## src/rtl/reg_2bytes_uart_tx.sv

```systemverilog
// ============================================================================
// Module   : reg_2bytes_uart_tx
// Brief    : Latches two bytes and sends them as two back-to-back 8N1 UART
//            frames (first byte, then second byte, LSB first).
// Revision : 1.0 - initial release
// ============================================================================
`default_nettype none

module reg_2bytes_uart_tx #(
    parameter int CLKS_PER_BIT = 5208
) (
    input  logic       clock,
    input  logic       reset,
    input  logic       send,
    input  logic [7:0] in_first,
    input  logic [7:0] in_second,
    output logic       tx,
    output logic       busy,
    output logic       done
);

    localparam int BW = (CLKS_PER_BIT > 1) ? $clog2(CLKS_PER_BIT) : 1;
    localparam logic [BW-1:0] c_baud_max = BW'(CLKS_PER_BIT - 1);

    typedef enum logic [1:0] {
        S_IDLE  = 2'd0,
        S_START = 2'd1,
        S_DATA  = 2'd2,
        S_STOP  = 2'd3
    } state_t;

    state_t         state_q, state_d;
    logic [BW-1:0]  baud_q,  baud_d;
    logic [2:0]     bit_q,   bit_d;
    logic           byte_q,  byte_d;
    logic [15:0]    shift_q, shift_d;
    logic           armed_q, armed_d;
    logic           busy_q,  busy_d;
    logic           done_q,  done_d;
    logic           w_baud_end;

    assign w_baud_end = (baud_q == c_baud_max);

    always_ff @(posedge clock or negedge reset) begin
        if (!reset) begin
            state_q <= S_IDLE;
            baud_q  <= '0;
            bit_q   <= '0;
            byte_q  <= 1'b0;
            shift_q <= '0;
            armed_q <= 1'b0;
            busy_q  <= 1'b0;
            done_q  <= 1'b0;
        end else begin
            state_q <= state_d;
            baud_q  <= baud_d;
            bit_q   <= bit_d;
            byte_q  <= byte_d;
            shift_q <= shift_d;
            armed_q <= armed_d;
            busy_q  <= busy_d;
            done_q  <= done_d;
        end
    end

    always_comb begin
        state_d = state_q;
        baud_d  = baud_q;
        bit_d   = bit_q;
        byte_d  = byte_q;
        shift_d = shift_q;
        armed_d = armed_q;
        busy_d  = busy_q;
        done_d  = 1'b0;

        case (state_q)
            S_IDLE: begin
                baud_d = '0;
                // A request is accepted only after send has been seen low here
                if (!send) begin
                    armed_d = 1'b1;
                end else if (armed_q) begin
                    shift_d = {in_second, in_first};
                    armed_d = 1'b0;
                    byte_d  = 1'b0;
                    busy_d  = 1'b1;
                    state_d = S_START;
                end
            end
            S_START: begin
                if (w_baud_end) begin
                    baud_d  = '0;
                    bit_d   = '0;
                    state_d = S_DATA;
                end else begin
                    baud_d = baud_q + 1'b1;
                end
            end
            S_DATA: begin
                if (w_baud_end) begin
                    baud_d  = '0;
                    shift_d = {1'b0, shift_q[15:1]};
                    bit_d   = bit_q + 1'b1;
                    if (bit_q == 3'd7) begin
                        state_d = S_STOP;
                    end
                end else begin
                    baud_d = baud_q + 1'b1;
                end
            end
            S_STOP: begin
                if (w_baud_end) begin
                    baud_d = '0;
                    if (!byte_q) begin
                        byte_d  = 1'b1;
                        state_d = S_START;
                    end else begin
                        busy_d  = 1'b0;
                        done_d  = 1'b1;
                        state_d = S_IDLE;
                    end
                end else begin
                    baud_d = baud_q + 1'b1;
                end
            end
            default: begin
                state_d = S_IDLE;
                baud_d  = '0;
                busy_d  = 1'b0;
                done_d  = 1'b0;
            end
        endcase
    end

    // Line driven straight from state so an asynchronous reset idles it at once
    always_comb begin
        tx = 1'b1;
        case (state_q)
            S_START: tx = 1'b0;
            S_DATA:  tx = shift_q[0];
            default: tx = 1'b1;
        endcase
    end

    assign busy = busy_q;
    assign done = done_q;

endmodule

`default_nettype wire

```

## config.mk

```make
export PLATFORM = ihp-sg13g2
export DESIGN_NAME = reg_2bytes_uart_tx
export DESIGN_NICKNAME = d
export VERILOG_FILES = /design/src/rtl/reg_2bytes_uart_tx.sv
export SDC_FILE = /design/constraint.sdc
export NUM_CORES = 1
export LEC_CHECK = 0
export BUFFER_PORTS_ARGS = -buffer_cell sg13g2_buf_2
export CAP_MARGIN = 20
export CELL_PAD_IN_SITES_DETAIL_PLACEMENT = 1
export CELL_PAD_IN_SITES_GLOBAL_PLACEMENT = 2
export CORE_MARGIN = 25
export CORE_UTILIZATION = 35
export CTS_BUF_LIST = sg13g2_buf_16
export CTS_CLUSTER_SIZE = 8
export DETAILED_ROUTE_END_ITERATION = 8
export PLACE_DENSITY = 0.82
export SLEW_MARGIN = 20
export SYNTH_ARGS = -nofsm -noshare
export SYNTH_HDL_FRONTEND = slang
export SYNTH_SLANG_ARGS = --single-unit
```

## constraint.sdc

```tcl
create_clock -name clock -period 1.15 [get_ports clock]
set_input_delay 0.23 -clock clock [delete_from_list [all_inputs] [get_ports clock]]
set_output_delay 0.23 -clock clock [all_outputs]
set_load 0.03 [all_outputs]
```

## ihp-sg13g2_excerpts/config.mk

```make
# Some lines of ihp-sg13g2/config.mk
# The design's config.mk overrides what is set with ?=.
export DONT_USE_CELLS += \
sg13g2_lgcp_1 \
sg13g2_sighold \
sg13g2_slgcp_1 \
sg13g2_dfrbp_2
export IO_PLACER_V ?= Metal2
export IO_PLACER_H ?= Metal3
export MIN_ROUTING_LAYER    ?= Metal2
export MAX_ROUTING_LAYER    ?= Metal5
```

## ihp-sg13g2_excerpts/tech.lef

```lef
# Some lines of ihp-sg13g2/lef/sg13g2_tech.lef
LAYER Metal1
  TYPE ROUTING ;
  DIRECTION HORIZONTAL ;
  PITCH 0.42 ;
  WIDTH 0.16 ;
END Metal1
LAYER Metal2
  TYPE ROUTING ;
  DIRECTION VERTICAL ;
  PITCH 0.48 ;
  WIDTH 0.20 ;
END Metal2
LAYER Metal3
  TYPE ROUTING ;
  DIRECTION HORIZONTAL ;
  PITCH 0.42 ;
  WIDTH 0.20 ;
END Metal3
LAYER Metal4
  TYPE ROUTING ;
  DIRECTION VERTICAL ;
  PITCH 0.48 ;
  WIDTH 0.20 ;
END Metal4
LAYER Metal5
  TYPE ROUTING ;
  DIRECTION HORIZONTAL ;
  PITCH 0.42 ;
  WIDTH 0.20 ;
END Metal5
# Some lines of ihp-sg13g2/lef/sg13g2_stdcell.lef
SITE CoreSite
  CLASS CORE ;
  SIZE 0.48 BY 3.78 ;
END CoreSite
```

## ihp-sg13g2_excerpts/setRC.tcl

```tcl
# Some lines of ihp-sg13g2/setRC.tcl
# kohm/um and pF/um, for estimates until the routed wires are extracted.
set_layer_rc -layer Metal2 -resistance 2.53519E-03 -capacitance 1.69121E-04
set_layer_rc -layer Metal3 -resistance 1.54329E-03 -capacitance 1.82832E-04
set_layer_rc -layer Metal4 -resistance 6.31424E-04 -capacitance 1.66454E-04
set_layer_rc -layer Metal5 -resistance 6.84051E-04 -capacitance 8.57431E-05
set_wire_rc -signal -resistance 2.07259E-03 -capacitance 1.73072E-04
set_wire_rc -clock -resistance 2.48603E-03 -capacitance 1.44812E-04
```

## ihp-sg13g2_excerpts/cells.lib

```liberty
/* An excerpt, not the whole library; the values are those that the flow read. It holds, for a
   selection of cell families, the type with the most instances after synthesis of run 1. Some cells
   of the worst setup path after layout of run 1 are included. Some of that path's arcs have their
   delay table, with only the index points near the path's slews and loads. The other tables are
   samples, cut to their first index points. Other cells, attributes and tables are omitted. */
/* ihp-sg13g2/lib/sg13g2_stdcell_typ_1p20V_25C.lib */
library (sg13g2_stdcell_typ_1p20V_25C) {
  delay_model : table_lookup;
  capacitive_load_unit (1,pf);
  leakage_power_unit : "1pW";
  time_unit : "1ns";
  voltage_unit : "1V";
  nom_temperature : 25;
  nom_voltage : 1.2;
  operating_conditions (sg13g2_stdcell_typ_1p20V_25C) {
    process : 1;
    temperature : 25;
    voltage : 1.2;
  }
  power_lut_template (POWER_7x7ds1) {
    variable_1 : input_transition_time;
    variable_2 : total_output_net_capacitance;
  }
  lu_table_template (TIMING_DELAY_7x7ds1) {
    variable_1 : input_net_transition;
    variable_2 : total_output_net_capacitance;
  }
  power_lut_template (passive_POWER_7x1ds1) {
    variable_1 : input_transition_time;
  }
  cell (sg13g2_buf_1) {
    area : 7.2576;
    pin (X) {
      direction : "output";
      function : "A";
      max_capacitance : 0.3;
      timing () {
        related_pin : "A";
        timing_sense : positive_unate;
        timing_type : combinational;
        cell_fall (TIMING_DELAY_7x7ds1) {
          index_1 ("0.0186, 0.0966");
          index_2 ("0.001, 0.0234");
          values ( \
            "0.0526983, 0.107891", \
            "0.0854813, 0.142136" \
          );
        }
      }
    }
    pin (A) {
      direction : "input";
      capacitance : 0.00226339;
    }
  }
  cell (sg13g2_buf_2) {
    area : 9.072;
    pin (X) {
      direction : "output";
      function : "A";
      max_capacitance : 0.6;
      timing () {
        related_pin : "A";
        timing_sense : positive_unate;
        timing_type : combinational;
        cell_fall (TIMING_DELAY_7x7ds1) {
          index_1 ("0.0186, 0.0966, 0.174");
          index_2 ("0.001, 0.0468");
          values ( \
            "0.0610477, 0.122568", \
            "0.0973287, 0.160149", \
            "0.121182, 0.185907" \
          );
        }
      }
    }
    pin (A) {
      direction : "input";
      capacitance : 0.00261926;
    }
  }
  cell (sg13g2_dfrbpq_1) {
    area : 48.9888;
    cell_leakage_power : 510.516;
    pin (Q) {
      direction : "output";
      function : "IQ";
      max_capacitance : 0.3;
    }
    pin (CLK) {
      direction : "input";
      capacitance : 0.00276968;
      internal_power () {
        rise_power (passive_POWER_7x1ds1) {
          index_1 ("0.0186, 0.0966");
          values ( \
            "0.0110468, 0.0106605" \
          );
        }
      }
    }
    pin (D) {
      direction : "input";
      capacitance : 0.00141962;
    }
    pin (RESET_B) {
      direction : "input";
      capacitance : 0.00508666;
    }
    ff (IQ,IQN) {
      clear : "RESET_B'";
      clocked_on : "CLK";
      next_state : "D";
    }
  }
  cell (sg13g2_dfrbpq_2) {
    area : 50.8032;
    pin (Q) {
      direction : "output";
      function : "IQ";
      max_capacitance : 0.6;
      timing () {
        related_pin : "CLK";
        timing_sense : non_unate;
        timing_type : rising_edge;
        cell_rise (TIMING_DELAY_7x7ds1) {
          index_1 ("0.0186, 0.0966");
          index_2 ("0.001, 0.0468");
          values ( \
            "0.167479, 0.239245", \
            "0.205028, 0.276785" \
          );
        }
      }
    }
    pin (CLK) {
      direction : "input";
      capacitance : 0.00277906;
    }
    pin (D) {
      direction : "input";
      capacitance : 0.00142328;
    }
    pin (RESET_B) {
      direction : "input";
      capacitance : 0.00513072;
    }
    ff (IQ,IQN) {
      clear : "RESET_B'";
      clocked_on : "CLK";
      next_state : "D";
    }
  }
  cell (sg13g2_inv_1) {
    area : 5.4432;
    cell_leakage_power : 63.0032;
    pin (Y) {
      direction : "output";
      function : "!(A)";
      max_capacitance : 0.3;
    }
    pin (A) {
      direction : "input";
      capacitance : 0.00286745;
    }
  }
  cell (sg13g2_nand2_1) {
    area : 7.2576;
    cell_leakage_power : 81.2456;
    pin (Y) {
      direction : "output";
      function : "!(A*B)";
      max_capacitance : 0.3;
    }
    pin (A) {
      direction : "input";
      capacitance : 0.00288593;
    }
    pin (B) {
      direction : "input";
      capacitance : 0.00297812;
    }
  }
  cell (sg13g2_nand4_1) {
    area : 10.8864;
    pin (Y) {
      direction : "output";
      function : "!(A*B*C*D)";
      max_capacitance : 0.3;
      timing () {
        related_pin : "D";
        timing_sense : negative_unate;
        timing_type : combinational;
        cell_fall (TIMING_DELAY_7x7ds1) {
          index_1 ("0.0186, 0.0966");
          index_2 ("0.001, 0.0234");
          values ( \
            "0.0829563, 0.26089", \
            "0.108794, 0.289985" \
          );
        }
      }
    }
    pin (A) {
      direction : "input";
      capacitance : 0.00287103;
    }
    pin (B) {
      direction : "input";
      capacitance : 0.00301034;
    }
    pin (C) {
      direction : "input";
      capacitance : 0.00302907;
    }
    pin (D) {
      direction : "input";
      capacitance : 0.00299934;
    }
  }
  cell (sg13g2_nor2_1) {
    area : 7.2576;
    cell_leakage_power : 82.9235;
    pin (Y) {
      direction : "output";
      function : "!(A+B)";
      max_capacitance : 0.3;
      internal_power () {
        related_pin : "B";
        rise_power (POWER_7x7ds1) {
          index_1 ("0.0186, 0.0966, 0.174");
          index_2 ("0.001, 0.0234");
          values ( \
            "0.00214703, 0.00254861", \
            "0.00206685, 0.00230515", \
            "0.00221496, 0.00228389" \
          );
        }
      }
    }
    pin (A) {
      direction : "input";
      capacitance : 0.00304068;
    }
    pin (B) {
      direction : "input";
      capacitance : 0.00291906;
    }
  }
  cell (sg13g2_nor2b_2) {
    area : 12.7008;
    pin (Y) {
      direction : "output";
      function : "!(A+!B_N)";
      max_capacitance : 0.6;
      timing () {
        related_pin : "B_N";
        timing_sense : positive_unate;
        timing_type : combinational;
        cell_rise (TIMING_DELAY_7x7ds1) {
          index_1 ("0.0186, 0.0966");
          index_2 ("0.001, 0.0468, 0.078");
          values ( \
            "0.0785573, 0.213982, 0.30378", \
            "0.116584, 0.252127, 0.34221" \
          );
        }
      }
    }
    pin (A) {
      direction : "input";
      capacitance : 0.00567165;
    }
    pin (B_N) {
      direction : "input";
      capacitance : 0.00268047;
    }
  }
  cell (sg13g2_or3_2) {
    area : 14.5152;
    pin (X) {
      direction : "output";
      function : "(A+B+C)";
      max_capacitance : 0.6;
      timing () {
        related_pin : "B";
        timing_sense : positive_unate;
        timing_type : combinational;
        cell_fall (TIMING_DELAY_7x7ds1) {
          index_1 ("0.0186, 0.0966, 0.174");
          index_2 ("0.001, 0.0468");
          values ( \
            "0.162252, 0.253196", \
            "0.19095, 0.282222", \
            "0.214567, 0.306466" \
          );
        }
      }
    }
    pin (A) {
      direction : "input";
      capacitance : 0.00258569;
    }
    pin (B) {
      direction : "input";
      capacitance : 0.00252154;
    }
    pin (C) {
      direction : "input";
      capacitance : 0.00239671;
    }
  }
  cell (sg13g2_or4_1) {
    area : 14.5152;
    pin (X) {
      direction : "output";
      function : "(A+B+C+D)";
      max_capacitance : 0.3;
      timing () {
        related_pin : "C";
        timing_sense : positive_unate;
        timing_type : combinational;
        cell_fall (TIMING_DELAY_7x7ds1) {
          index_1 ("0.0186, 0.0966");
          index_2 ("0.001, 0.0234, 0.039");
          values ( \
            "0.166238, 0.252877, 0.294672", \
            "0.191865, 0.279143, 0.320768" \
          );
        }
      }
    }
    pin (A) {
      direction : "input";
      capacitance : 0.00258785;
    }
    pin (B) {
      direction : "input";
      capacitance : 0.00249715;
    }
    pin (C) {
      direction : "input";
      capacitance : 0.00246439;
    }
    pin (D) {
      direction : "input";
      capacitance : 0.00238229;
    }
  }
}
```

* After elaboration in Yosys (flattened, before gate mapping)
Cells that the tools add are included. Widths: inputs -> output; s select.
Operators by class: multipliers 0, eq/ne operators 12, add/sub/neg operators 2, multiplexer cells 31, shifts and indexed selects 0, divide/modulo/power cells 0, magnitude comparators 0, reductions and logical operators 10, bitwise logic cells 0
Operator list (count):
- $mux 16 | 3
- $pmux 16 s2 | 1
- $pmux 13 s2 | 1
- $ne 2x2->1 const B | 7
- $add 13x1->13 const B | 1
- $eq 13x13->1 const B | 1
- $mux 13 | 1
- $mux 1 | 12
- $mux 2 | 6
- $pmux 2 s4 | 1
- $reduce_and 4->1 | 2
- $mux 3 | 2
- $pmux 1 s2 | 3
- $pmux 3 s2 | 1
- $reduce_and 6->1 | 1
- $reduce_bool 2->1 | 3
- $reduce_and 5->1 | 1
- $eq 2x2->1 const B | 2
- $add 3x1->3 const B | 1
- $eq 3x3->1 const B | 1
- $reduce_and 3->1 | 1
- $reduce_or 3->1 | 1
- $eq 2x1->1 const B | 1
- $logic_not 2->1 | 1
Storage, ports and cells: bits in read-only memories 0, memories 0, register bits 38, bits in writable memories 0, latch bits 0

* Depth between registers and ports, before layout
Gate-level depths: netlist of run 1.
depth after elaboration 4, gate-level depth with buffers 7, depth with buffers taken out 5

* Worst setup path before layout of run 1
No wires, ideal clock.
path type register to register, from reg baud_q[4], to reg shift_q[10], library setup time 138 ps, required time 1012 ps, clock period less this slack 1260 ps, stages on the path, launching flop included 7, data arrival time 1121 ps, path buffers 1, slack -110 ps, cells stage by stage dfrbpq_1 -> nor2b_1 -> nand4_1 -> nor4_2 -> a21oi_2 -> buf_2 -> a221oi_1
Between the ends: cells in the longest elaborated chain, start to end 3
RTL lines:
- from (decl) | RTL line 33 | logic [BW-1:0] baud_q, baud_d;
- from (signal assigned) | RTL line 56 | baud_q <= baud_d;
- $eq 13x13->1 | RTL line 42 | assign w_baud_end = (baud_q == c_baud_max);
- $ne 2x2->1 (no line)
- $reduce_and 4->1 (no line)
- to (signal assigned) | RTL line 59 | shift_q <= shift_d;
- to (decl) | RTL line 36 | logic [15:0] shift_q, shift_d;
No other way between the ends. A chain may end at the register's enable or synchronous reset.

* Worst setup path after layout of run 1
from reg baud_q[10], to reg bit_q[1]
Between the ends: cells in the longest elaborated chain, start to end 3, elaborated cells on any way between the ends 4, classes of those cells eq/ne (3); reduce/logical (1)
RTL lines:
- $eq 13x13->1 (*) | RTL line 42
- $ne 2x2->1 (no line)
- $reduce_and 3->1 (no line) (*)
- to (signal assigned) | RTL line 57 | bit_q <= bit_d;
- to (decl) | RTL line 34 | logic [2:0] bit_q, bit_d;
Mark *: on every way between the ends. The rest lies on a longest branch, timed or not.

* Cells and area after synthesis of run 1, for the excerpt's cell types
Cells by type:
- dfrbpq_1 | count 38, total area 1861.6 um^2
- nor2_1 | count 35, total area 254.0 um^2
- inv_1 | count 20, total area 108.9 um^2
- nand2_1 | count 16, total area 116.1 um^2
- buf_1 | count 7, total area 50.8 um^2
- nand4_1 | count 4, total area 43.5 um^2
- or4_1 | count 2, total area 29.0 um^2
- buf_2 | count 1, total area 9.1 um^2
- other types (19) | count 68, total area 814.6 um^2
- total | count 191, total area 3287.6 um^2

* Slew, load and delay along the final worst setup path of run 1
Loads are pin plus wire capacitance. Wire resistance can move a delay away from a plain table lookup.
Launch: path type register to register, launch clock arrival 0.1573 ns
Arcs:
- dfrbpq_2 | arc CLK -> Q, transitions rise -> rise, input wire delay 0.0000 ns, input transition 0.0224 ns, fanout 2, load capacitance 0.0081 pF, cell delay 0.1804 ns, output arrival 0.3377 ns
- nor2b_2 | arc B_N -> Y, transitions rise -> rise, input wire delay 0.0001 ns, input transition 0.0314 ns, fanout 1, load capacitance 0.0039 pF, cell delay 0.0934 ns, output arrival 0.4312 ns
- nand4_1 | arc D -> Y, transitions rise -> fall, input wire delay 0.0000 ns, input transition 0.0413 ns, fanout 1, load capacitance 0.0041 pF, cell delay 0.1154 ns, output arrival 0.5466 ns
- buf_2 | arc A -> X, transitions fall -> fall, input wire delay 0.0000 ns, input transition 0.0876 ns, fanout 3, load capacitance 0.0160 pF, cell delay 0.1136 ns, output arrival 0.6602 ns
- buf_1 | arc A -> X, transitions fall -> fall, input wire delay 0.0001 ns, input transition 0.0381 ns, fanout 2, load capacitance 0.0097 pF, cell delay 0.0825 ns, output arrival 0.7428 ns
- or3_2 | arc B -> X, transitions fall -> fall, input wire delay 0.0001 ns, input transition 0.0392 ns, fanout 6, load capacitance 0.0307 pF, cell delay 0.2283 ns, output arrival 0.9712 ns
- or4_1 | arc C -> X, transitions fall -> fall, input wire delay 0.0008 ns, input transition 0.0858 ns, fanout 1, load capacitance 0.0034 pF, cell delay 0.1978 ns, output arrival 1.1698 ns
- nand3_1 | arc A -> Y, transitions fall -> rise, input wire delay 0.0000 ns, input transition 0.0430 ns, fanout 1, load capacitance 0.0023 pF, cell delay 0.0372 ns, output arrival 1.2070 ns
End of the path: data arrival time 1.2070 ns, required time 1.1898 ns, slack -0.0173 ns

==> results of run 1 <==
[registers in the layout (all words and copies together) (netlist names)]
name,flops
busy,1
armed_q,1
bit_q,3
baud_q,13
byte_q,1
done,1
shift_q,16
state_q,2
[synthesized netlist by cell type]
cell type,instances,area [um^2]
nor2_1,35,254
mux2_1,1,18.1
nand4_1,4,43.5
a21oi_2,1,14.5
inv_1,20,109
nor4_1,1,10.9
o21ai_1,4,36.3
and3_1,1,12.7
xnor2_1,6,87.1
a22oi_1,2,21.7
or4_1,2,29.0
inv_2,1,7.26
and2_1,1,9.07
nor4_2,1,21.8
buf_2,1,9.07
buf_1,7,50.8
nor3_1,4,36.3
nand2b_1,2,18.1
nand2_1,16,116
a21oi_1,7,63.5
a221oi_1,15,218
nor2b_1,4,36.3
or3_1,1,12.7
xor2_1,7,102
nand3_1,7,63.5
dfrbpq_1,38,1860
a21o_1,2,25.4
[repair_timing]
item | in CTS | in global routing
pin swaps | 2 | 12
setup buffers | 5 | 5
resized for setup | 12 | 11
endpoints found under the setup margin | 15 | 32
endpoints found under the hold margin | 0 | 0
[cell families after synthesis]
| group | count (synthesis) | share of synthesized area |
|---|---|---|
| and+or+nand+nor | 79 | 0.202 |
| muxes | 1 | 0.00552 |
| buffers and inverters | 29 | 0.0535 |
| AOI/OAI and AO/OA | 31 | 0.115 |
| xor gates and xnor gates | 13 | 0.0574 |
| DFF | 38 | 0.566 |
[power breakdown]
| group | switching, mW | internal (mW) |
|---|---|---|
| registers | 0 | 1.69 |
| clock network | 0.459 | 1.15 |
| logic | 0.0242 | 0.0195 |
[routing by layer]
layer,vias up,track usage
Metal1,814,-
Metal2,640,0.112
Metal3,11,0.0620
Metal4,0,0.000639
Metal5,-,0
[area by class of cell]
cell class,count,share of cell area
Clock buffer,9,0.0946
Inverter,21,0.0269
Timing Repair Buffer,63,0.137
Multi-Input combinational cell,124,0.302
Clock inverter,6,0.00757
Sequential cell,38,0.432
[worst max-delay path, delay by kind of cell, from the launching register on]
| kind | cells | cell delay (ns) |
|---|---|---|
| AND/OR/NAND/NOR | 5 | 0.68 |
| flip-flops | 1 | 0.18 |
| buffers and inverters | 2 | 0.19 |
[final timing paths]
| path | to | startpoint | slack, ns |
|---|---|---|---|
| min in group asynchronous | shift_q[8] | reset | 0.30 |
| worst max register to register | bit_q[1] | baud_q[10] | -0.02 |
| worst max-delay path | bit_q[1] | baud_q[10] | -0.02 |
| worst min register to register | busy | busy | 0.29 |
| max in group asynchronous | shift_q[3] | reset | 0.54 |
| worst min-delay path | shift_q[12] | in_second[4] | 0.26 |
[stage by stage]
| step | utilization | cell area, um^2 |
|---|---|---|
| floorplan | - | 3310 |
| global placement | 0.404 | 3680 |
| detailed placement | 0.404 | 3680 |
| CTS | 0.463 | 4220 |
| global route | 0.473 | 4320 |
| finish | 0.473 | 4320 |
==> results.py, run 1 <==
metrics = {
    "sta": {
        "skew_ns": 0.00207,
        "worst_pin_slew_ns": 0.236,
        "hold_violations": 0,
        "drv_fanout": 0,
        "setup_viol": 2,
        "rsz0062_at_grt": "true",
        "final.setup.worst_slack_ns": -0.0173,
        "max-slew-margin-rel": 0.906,
        "slew_viol_final": 0,
        "period_needed_ns": 1.17,
        "fin_tns_setup_ns": -0.0179,
        "fmax_mhz": 857,
        "fin_hold_ws_ns": 0.259,
        "fin_crit_sh": 1.02,
    },
    "logic_synthesis": {
        "synth_nets": 210,
        "synth_area_um2": 3290,
        "synth_warnings": 1,
        "ys_seq_area_frac": 0.566,
        "syn_avg_cell_area_um2": 17.2,
        "synth_seq_cells": 38,
        "syn_inst": 191,
        "ys_types": 27,
    },
    "cts": {
        "ctsHoldBuffers": 0,
        "cts_buffer_depth": 2,
        "htreeDepth": 3,
        "insertion_delay_ns": 0.16,
        "numCtsBuffers": 9,
        "clock_sinks": 38,
        "root_buffer": "buf_16",
        "cts_tree": "done",
        "path_clk_slew_ns": 0.02,
    },
    "cells_and_area": {
        "nFillCells": 623,
        "layout_commonest_cell": "dfrbpq_1",
        "final-seq-area_um2": 1870,
        "drive_gt1_frac": 0.218,
        "fin_cells": 261,
        "final_cell_mix": "dfrbpq_1, nor2_1, buf_1",
        "fin_nets": 276,
        "diodes": 0,
        "area_delta_synth_final_pct": 31.3,
        "multi_input_area_um2": 1300,
    },
    "critical_path": {
        "cp.required_ns": 1.19,
        "crit_arrival_ns": 1.21,
        "slowest_stage": "or3_2",
        "reg2regPathDepth": 7,
        "cp_max_fo": 6,
        "worst-setup-path-type": "reg2reg",
        "crit_chain": "nor2b_2 -> nand4_1 -> buf_2 -> buf_1 -> or3_2 -> or4_1 -> nand3_1",
        "critical-path-max-stage-delay_ns": 0.23,
        "crit_path_end_kind": "flop",
        "crit_path_start_kind": "flop",
    },
    "flow_run": {
        "cap_violations": 0,
    },
    "floorplan": {
        "die_w_um": 147,
        "taps": 0,
        "placementRows": 25,
        "initial_utilization": 0.361,
        "io_pins": 22,
        "fp.coreArea_um2": 9120,
        "die-area_um2": 21600,
        "die_y_um": 147,
    },
    "route": {
        "postRouteAntennaNets": 0,
        "num_vias": 1465,
        "via_per_inst": 5.61,
        "remaining_drc_errors": 0,
        "metal4_length_um": 51,
        "routed.top_layer": "Metal4",
        "drt_iter0_markers": 52,
        "wl_per_cell_um": 24.2,
        "wl_metal3_mm": 2.54,
        "wl_metal2_mm": 3.72,
        "first_pass_iters": 4,
        "wl_mm": 6.32,
    },
    "global_route": {
        "grt_antenna_before_repair": 0,
        "grt_pass1_vias": 1642,
        "grt_start_max_net_pins": 9,
        "grt_pass1_wl_mm": 10.2,
        "grt-ovfl-total": 0,
        "grtUsageTotal": 0.0422,
    },
    "place": {
        "hpwl_mm": 4.66,
        "place_inst": 236,
        "place_ws_ns": -0.0871,
        "place_congestion": 0.461,
        "port_buffers": 21,
    },
    "power_and_ir_drop": {
        "ir_drop_uv": 7800,
        "leakage_nw": 301,
        "p_per_area_nw_per_um2": 775,
        "power_mw": 3.35,
    },
    "min_path": {
        "min_path_type": "in2reg",
        "whs_path_depth": 3,
    },
    "run_status": {
        "violations": "negative setup slack",
        "status": "finished with violations",
    },
}
Power figures use the tool's default switching activity.
==> run 2: changes to the inputs <==
- CTS_BUF_LIST: sg13g2_buf_16 -> sg13g2_buf_4 sg13g2_buf_8 sg13g2_buf_16
- GPL_ROUTABILITY_DRIVEN: not set -> 0
==> run 2 against run 1 <==
  * The run still ends with negative setup slack unresolved
  * First-iteration DRC count grew 54%
  * Sequential power is essentially flat
  * Power shrank 30%
  * Hold slack lost 0.077 ns
  * Cell count shrank 2.3%
  * Sequential cell count is the same
  * Fmax shrank 0.32%
  * Wire length shrank 2.4%
  * Cell area shrank 8.2%
  * Clock-buffer cell count is the same
  * Clock power shrank 61%
  * Largest power group unchanged
==> results.py, run 2 (same netlist as run 1, synthesis figures left out) <==
metrics = {
    "run_status": {
        "status": "finished with violations",
        "violations": "negative setup slack",
    },
    "route": {
        "wl_mm": 6.17,
        "first_pass_iters": 4,
        "remaining_drc_errors": 0,
        "via_per_inst": 5.80,
        "wl_per_cell_um": 24.2,
        "num_vias": 1478,
        "wl_metal3_mm": 2.55,
        "metal4_length_um": 21,
        "postRouteAntennaNets": 0,
        "wl_metal2_mm": 3.60,
        "drt_iter0_markers": 80,
    },
    "sta": {
        "hold_violations": 0,
        "worst_pin_slew_ns": 0.226,
        "rsz0062_at_grt": "true",
        "setup_viol": 1,
        "fin_tns_setup_ns": -0.0211,
        "max-slew-margin-rel": 0.910,
        "fin_crit_sh": 1.02,
        "drv_fanout": 0,
        "skew_ns": 0.00791,
        "fin_hold_ws_ns": 0.183,
        "period_needed_ns": 1.17,
        "fmax_mhz": 854,
        "slew_viol_final": 0,
        "final.setup.worst_slack_ns": -0.0211,
    },
    "cells_and_area": {
        "fin_nets": 270,
        "final_cell_mix": "nor2_1, dfrbpq_1, inv_1, buf_2, buf_1",
        "final_util": 0.435,
        "diodes": 0,
        "regMostFlops": "shift_q",
        "largest_reg_flops": 16,
        "top_regs": "shift_q x16, baud_q x13, bit_q x3",
        "area_delta_synth_final_pct": 20.6,
        "drive_gt1_frac": 0.216,
    },
    "floorplan": {
        "placementRows": 25,
        "die-area_um2": 21600,
        "io_pins": 22,
        "fp.coreArea_um2": 9120,
        "die_y_um": 147,
        "initial_utilization": 0.361,
        "taps": 0,
        "die_w_um": 147,
    },
    "global_route": {
        "grt_pass1_wl_mm": 10.2,
        "grt-ovfl-total": 0,
        "grtUsageTotal": 0.0428,
        "grt_start_max_net_pins": 9,
        "grt_antenna_before_repair": 0,
        "grt_pass1_vias": 1634,
    },
    "critical_path": {
        "crit_arrival_ns": 1.29,
        "worst-setup-path-type": "reg2reg",
        "crit_path_end_kind": "flop",
        "crit_path_start_kind": "flop",
        "cp.required_ns": 1.27,
        "cp_max_fo": 6,
    },
    "cts": {
        "htreeDepth": 3,
        "cts_buffer_depth": 2,
        "path_clk_slew_ns": 0.05,
        "insertion_delay_ns": 0.23,
        "numCtsBuffers": 9,
        "cts_tree": "done",
        "clock_sinks": 38,
        "root_buffer": "buf_4",
    },
    "place": {
        "hpwl_mm": 4.66,
        "port_buffers": 21,
    },
    "min_path": {
        "min_path_type": "in2reg",
    },
    "flow_run": {
        "cap_violations": 0,
    },
    "power_and_ir_drop": {
        "p_per_area_nw_per_um2": 593,
        "leakage_nw": 314,
        "ir_drop_uv": 4620,
    },
}
==> run 2: changes by cell type in the layout (fill, tap and decap cells not counted) <==
cell	change
dfrbpq_2	+1
nor3_1	+1
buf_4	+8
nor3_2	-1
nand2_1	+1
buf_8	-1
dfrbpq_1	-1
buf_16	-9
nand2_2	-1
buf_1	-5
buf_2	+1
==> run 2: critical path: stages (launching register included) <==
cell,delay (ns)
dfrbpq_2,0.19
nor2b_2,0.09
nand4_1,0.11
buf_2,0.11
buf_1,0.08
or3_2,0.23
or4_1,0.20
nand3_1,0.04
==> run 2: repair_timing <==
| item | CTS | global route |
|---|---|---|
| hold endpoints to repair | 0 | 0 |
| hold buffers | 0 | 0 |
| gates resized for setup | 11 | 7 |
| setup buffers | 4 | 1 |
| pin swaps | 1 | 10 |
| setup endpoints to repair | 16 | 32 |
| gates cloned | 0 | 0 |
==> run 2: power by group <==
group	total (mW)	internal [mW]	switching (mW)
clock network	0.622	0.302	0.320
logic	0.0434	0.0195	0.0239
registers	1.68	1.68	0
total	2.35	2.01	0.343
==> run 2: layout make-up <==
class / instances / area, um^2
sequential: 38 / 1870
inverter: 21 / 116
clock buffer: 9 / 131
multi-input combinational: 124 / 1290
clock inverter: 6 / 32.7
timing repair buffer: 57 / 524
fill: 650 / 5150
==> run 2: per-stage QoR <==
stage | power, mW | cell area [um^2] | setup WS (ns) | instances
finish | 2.35 | 3960 | -0.0211 | 255
global route | 2.43 | 3960 | -0.150 | 255
CTS | 2.37 | 3930 | -0.0409 | 254
detailed placement | 1.75 | 3680 | -0.0871 | 236
global placement | 1.75 | 3680 | -0.0290 | 236
floorplan | 1.70 | 3310 | -0.0327 | 191
==> run 2: per-layer routing <==
metal | global-route usage | part of all wire
Metal5 | 0 | 0
Metal2 | 0.115 | 0.58
Metal4 | 0 | 0.0034
Metal3 | 0.0622 | 0.41
==> run 2: final timing paths <==
check / from / endpoint / slack (ns) / depth (start not counted)
max in group asynchronous: reset / baud_q[12] / 0.62 / 2
max: baud_q[6] / bit_q[1] / -0.02 / 7
min: in_second[4] / shift_q[12] / 0.18 / 3
max reg2reg: baud_q[6] / bit_q[1] / -0.02 / 7
min in group asynchronous: reset / shift_q[8] / 0.23 / 1
min reg2reg: busy / busy / 0.30 / 2
==> run 3: changes to the inputs <==
- CORE_UTILIZATION: 35 -> 39
- PLACE_DENSITY: 0.82 -> 0.86
- clock period: 1.15 -> 1.1 ns (I/O delays scaled with it)
==> run 3 against run 2 <==
  * The run now ends clean
  * Hold slack worse by 0.0029 ns
  * Sequential cell count did not move
  * Cell area up 1.9%
  * Wire length rose by 12%
  * Clock skew rose by 0.00068 ns
  * Fmax rose by 7.3%
  * Sequential power increased by 5%
  * First-iteration DRC count up 11%
  * Power grew 4.8%
  * Die area decreased by 6.8%
  * Sequential share of layout area shrank 0.87 points
  * Register-to-register slack improved by 0.03 ns
  * Critical path type unchanged
  * Critical endpoint is now shift_q[9]
==> results.py, run 3 (same netlist as run 1, synthesis figures left out) <==
metrics = {
    "run_status": {
        "status": "finished, final reports clean",
    },
    "route": {
        "metal4_length_um": 99,
        "first_pass_iters": 4,
        "drt_iter0_markers": 89,
        "postRouteAntennaNets": 0,
        "num_vias": 1604,
        "wl_per_cell_um": 26.1,
        "remaining_drc_errors": 0,
        "wl_mm": 6.92,
        "wl_metal2_mm": 3.92,
        "via_per_inst": 6.05,
        "routed.top_layer": "Metal4",
        "wl_metal3_mm": 2.90,
    },
    "floorplan": {
        "taps": 0,
        "fp.coreArea_um2": 7930,
        "io_pins": 22,
        "placementRows": 23,
        "die_y_um": 142,
        "die_w_um": 142,
        "die-area_um2": 20100,
        "initial_utilization": 0.415,
    },
    "critical_path": {
        "critical-path-max-stage-delay_ns": 0.19,
        "slowest_stage": "dfrbpq_1",
        "cp.required_ns": 1.18,
        "worst-setup-path-type": "reg2reg",
        "crit_path_end_kind": "flop",
        "crit_family": "simple AND/OR/NAND/NOR gates",
        "crit_arrival_ns": 1.17,
        "crit_chain": "nor2b_2 -> nand4_1 -> buf_4 -> nor4_2 -> a21oi_2 -> buf_8 -> a221oi_1",
        "crit_path_start_kind": "flop",
        "crit_buf_inv": 2,
        "cp_max_fo": 8,
        "reg2reg_slack_ns": 0.009,
    },
    "cells_and_area": {
        "drive_gt1_frac": 0.223,
        "diodes": 0,
        "largest_reg_flops": 16,
        "area_delta_synth_final_pct": 22.8,
        "layout_commonest_cell": "dfrbpq_1",
        "fin_cells": 265,
        "top_regs": "shift_q x16, baud_q x13, bit_q x3",
        "regMostFlops": "shift_q",
        "fin_nets": 280,
        "final_cell_mix": "dfrbpq_1, buf_1, nor2_1",
    },
    "place": {
        "place_ws_ns": -0.0131,
        "place_inst": 242,
        "port_buffers": 21,
        "hpwl_mm": 5.15,
    },
    "flow_run": {
        "cap_violations": 0,
    },
    "global_route": {
        "grtUsageTotal": 0.0489,
        "grt_pass1_vias": 1711,
        "grt_antenna_before_repair": 0,
        "grt_pass1_wl_mm": 10.9,
        "grt-ovfl-total": 0,
        "grt_start_max_net_pins": 9,
    },
    "sta": {
        "fmax_mhz": 916,
        "drv_fanout": 0,
        "fin_hold_ws_ns": 0.180,
        "slew_viol_final": 0,
        "setup_viol": 0,
        "worst_pin_slew_ns": 0.241,
        "final.setup.worst_slack_ns": 0.00874,
        "fin_crit_sh": 0.992,
        "max-slew-margin-rel": 0.904,
        "rsz0062_at_grt": "true",
        "hold_violations": 0,
        "period_needed_ns": 1.09,
        "skew_ns": 0.00859,
    },
    "cts": {
        "clock_sinks": 38,
        "root_buffer": "buf_4",
        "cts_tree": "done",
        "htreeDepth": 3,
        "insertion_delay_ns": 0.23,
        "numCtsBuffers": 9,
        "cts_buffer_depth": 2,
        "path_clk_slew_ns": 0.05,
    },
    "min_path": {
        "min_path_type": "in2reg",
    },
    "power_and_ir_drop": {
        "power_mw": 2.46,
        "ir_drop_uv": 5430,
        "leakage_nw": 235,
        "p_per_area_nw_per_um2": 610,
    },
}
[run 3: what timing repair did]
| item | 4_1_cts | 5_1_grt |
|---|---|---|
| setup endpoints to repair | 17 | 31 |
| hold buffers | 0 | 0 |
| gates resized for setup | 2 | 14 |
| pin swaps | 3 | 14 |
| setup buffers | 3 | 6 |
[run 3: worst paths after layout]
| check | end | start | cells past startpoint |
|---|---|---|---|
| setup / recovery | shift_q[9] | baud_q[4] | 7 |
| hold / removal | shift_q[2] | in_first[2] | 3 |
| setup reg to reg | shift_q[9] | baud_q[4] | 7 |
| hold reg to reg | shift_q[2] | shift_q[3] | 2 |
| max in group asynchronous | baud_q[4] | reset | 2 |
| min in group asynchronous | armed_q | reset | 1 |
[run 3: where the power goes]
part / switching (mW) / internal, mW
clock network: 0.342 / 0.317
logic: 0.0258 / 0.0188
registers: 0 / 1.76
[run 3: worst reg2reg max path, stage delays in order (launching register included)]
cell and delay [ns]:
dfrbpq_1 0.19, nor2b_2 0.10, nand4_1 0.12, buf_4 0.11
nor4_2 0.12, a21oi_2 0.07, buf_8 0.10, a221oi_1 0.14
[run 3: routing by layer]
layer,track usage,up-vias
Metal5,0,-
Metal4,0,0
Metal3,0.0729,27
Metal2,0.129,754
Metal1,-,823
[run 3: cell type report]
cell class                      instances  area [um^2]
Sequential cell                        38         1870
Clock inverter                          6         32.7
Clock buffer                            9          131
Timing Repair Buffer                   67          588
Multi-Input combinational cell        124         1300
Inverter                               21          116
Fill cell                             555         3890
[run 3: metrics by stage]
step / area (um^2) / util / TNS (ns)
finish: 4040 / 0.509 / 0
global route: 4040 / 0.509 / -2.18
CTS: 3930 / 0.496 / -0.00804
detailed placement: 3740 / 0.471 / -0.0552
global placement: 3740 / 0.471 / 0
floorplan: 3310 / - / -0.946
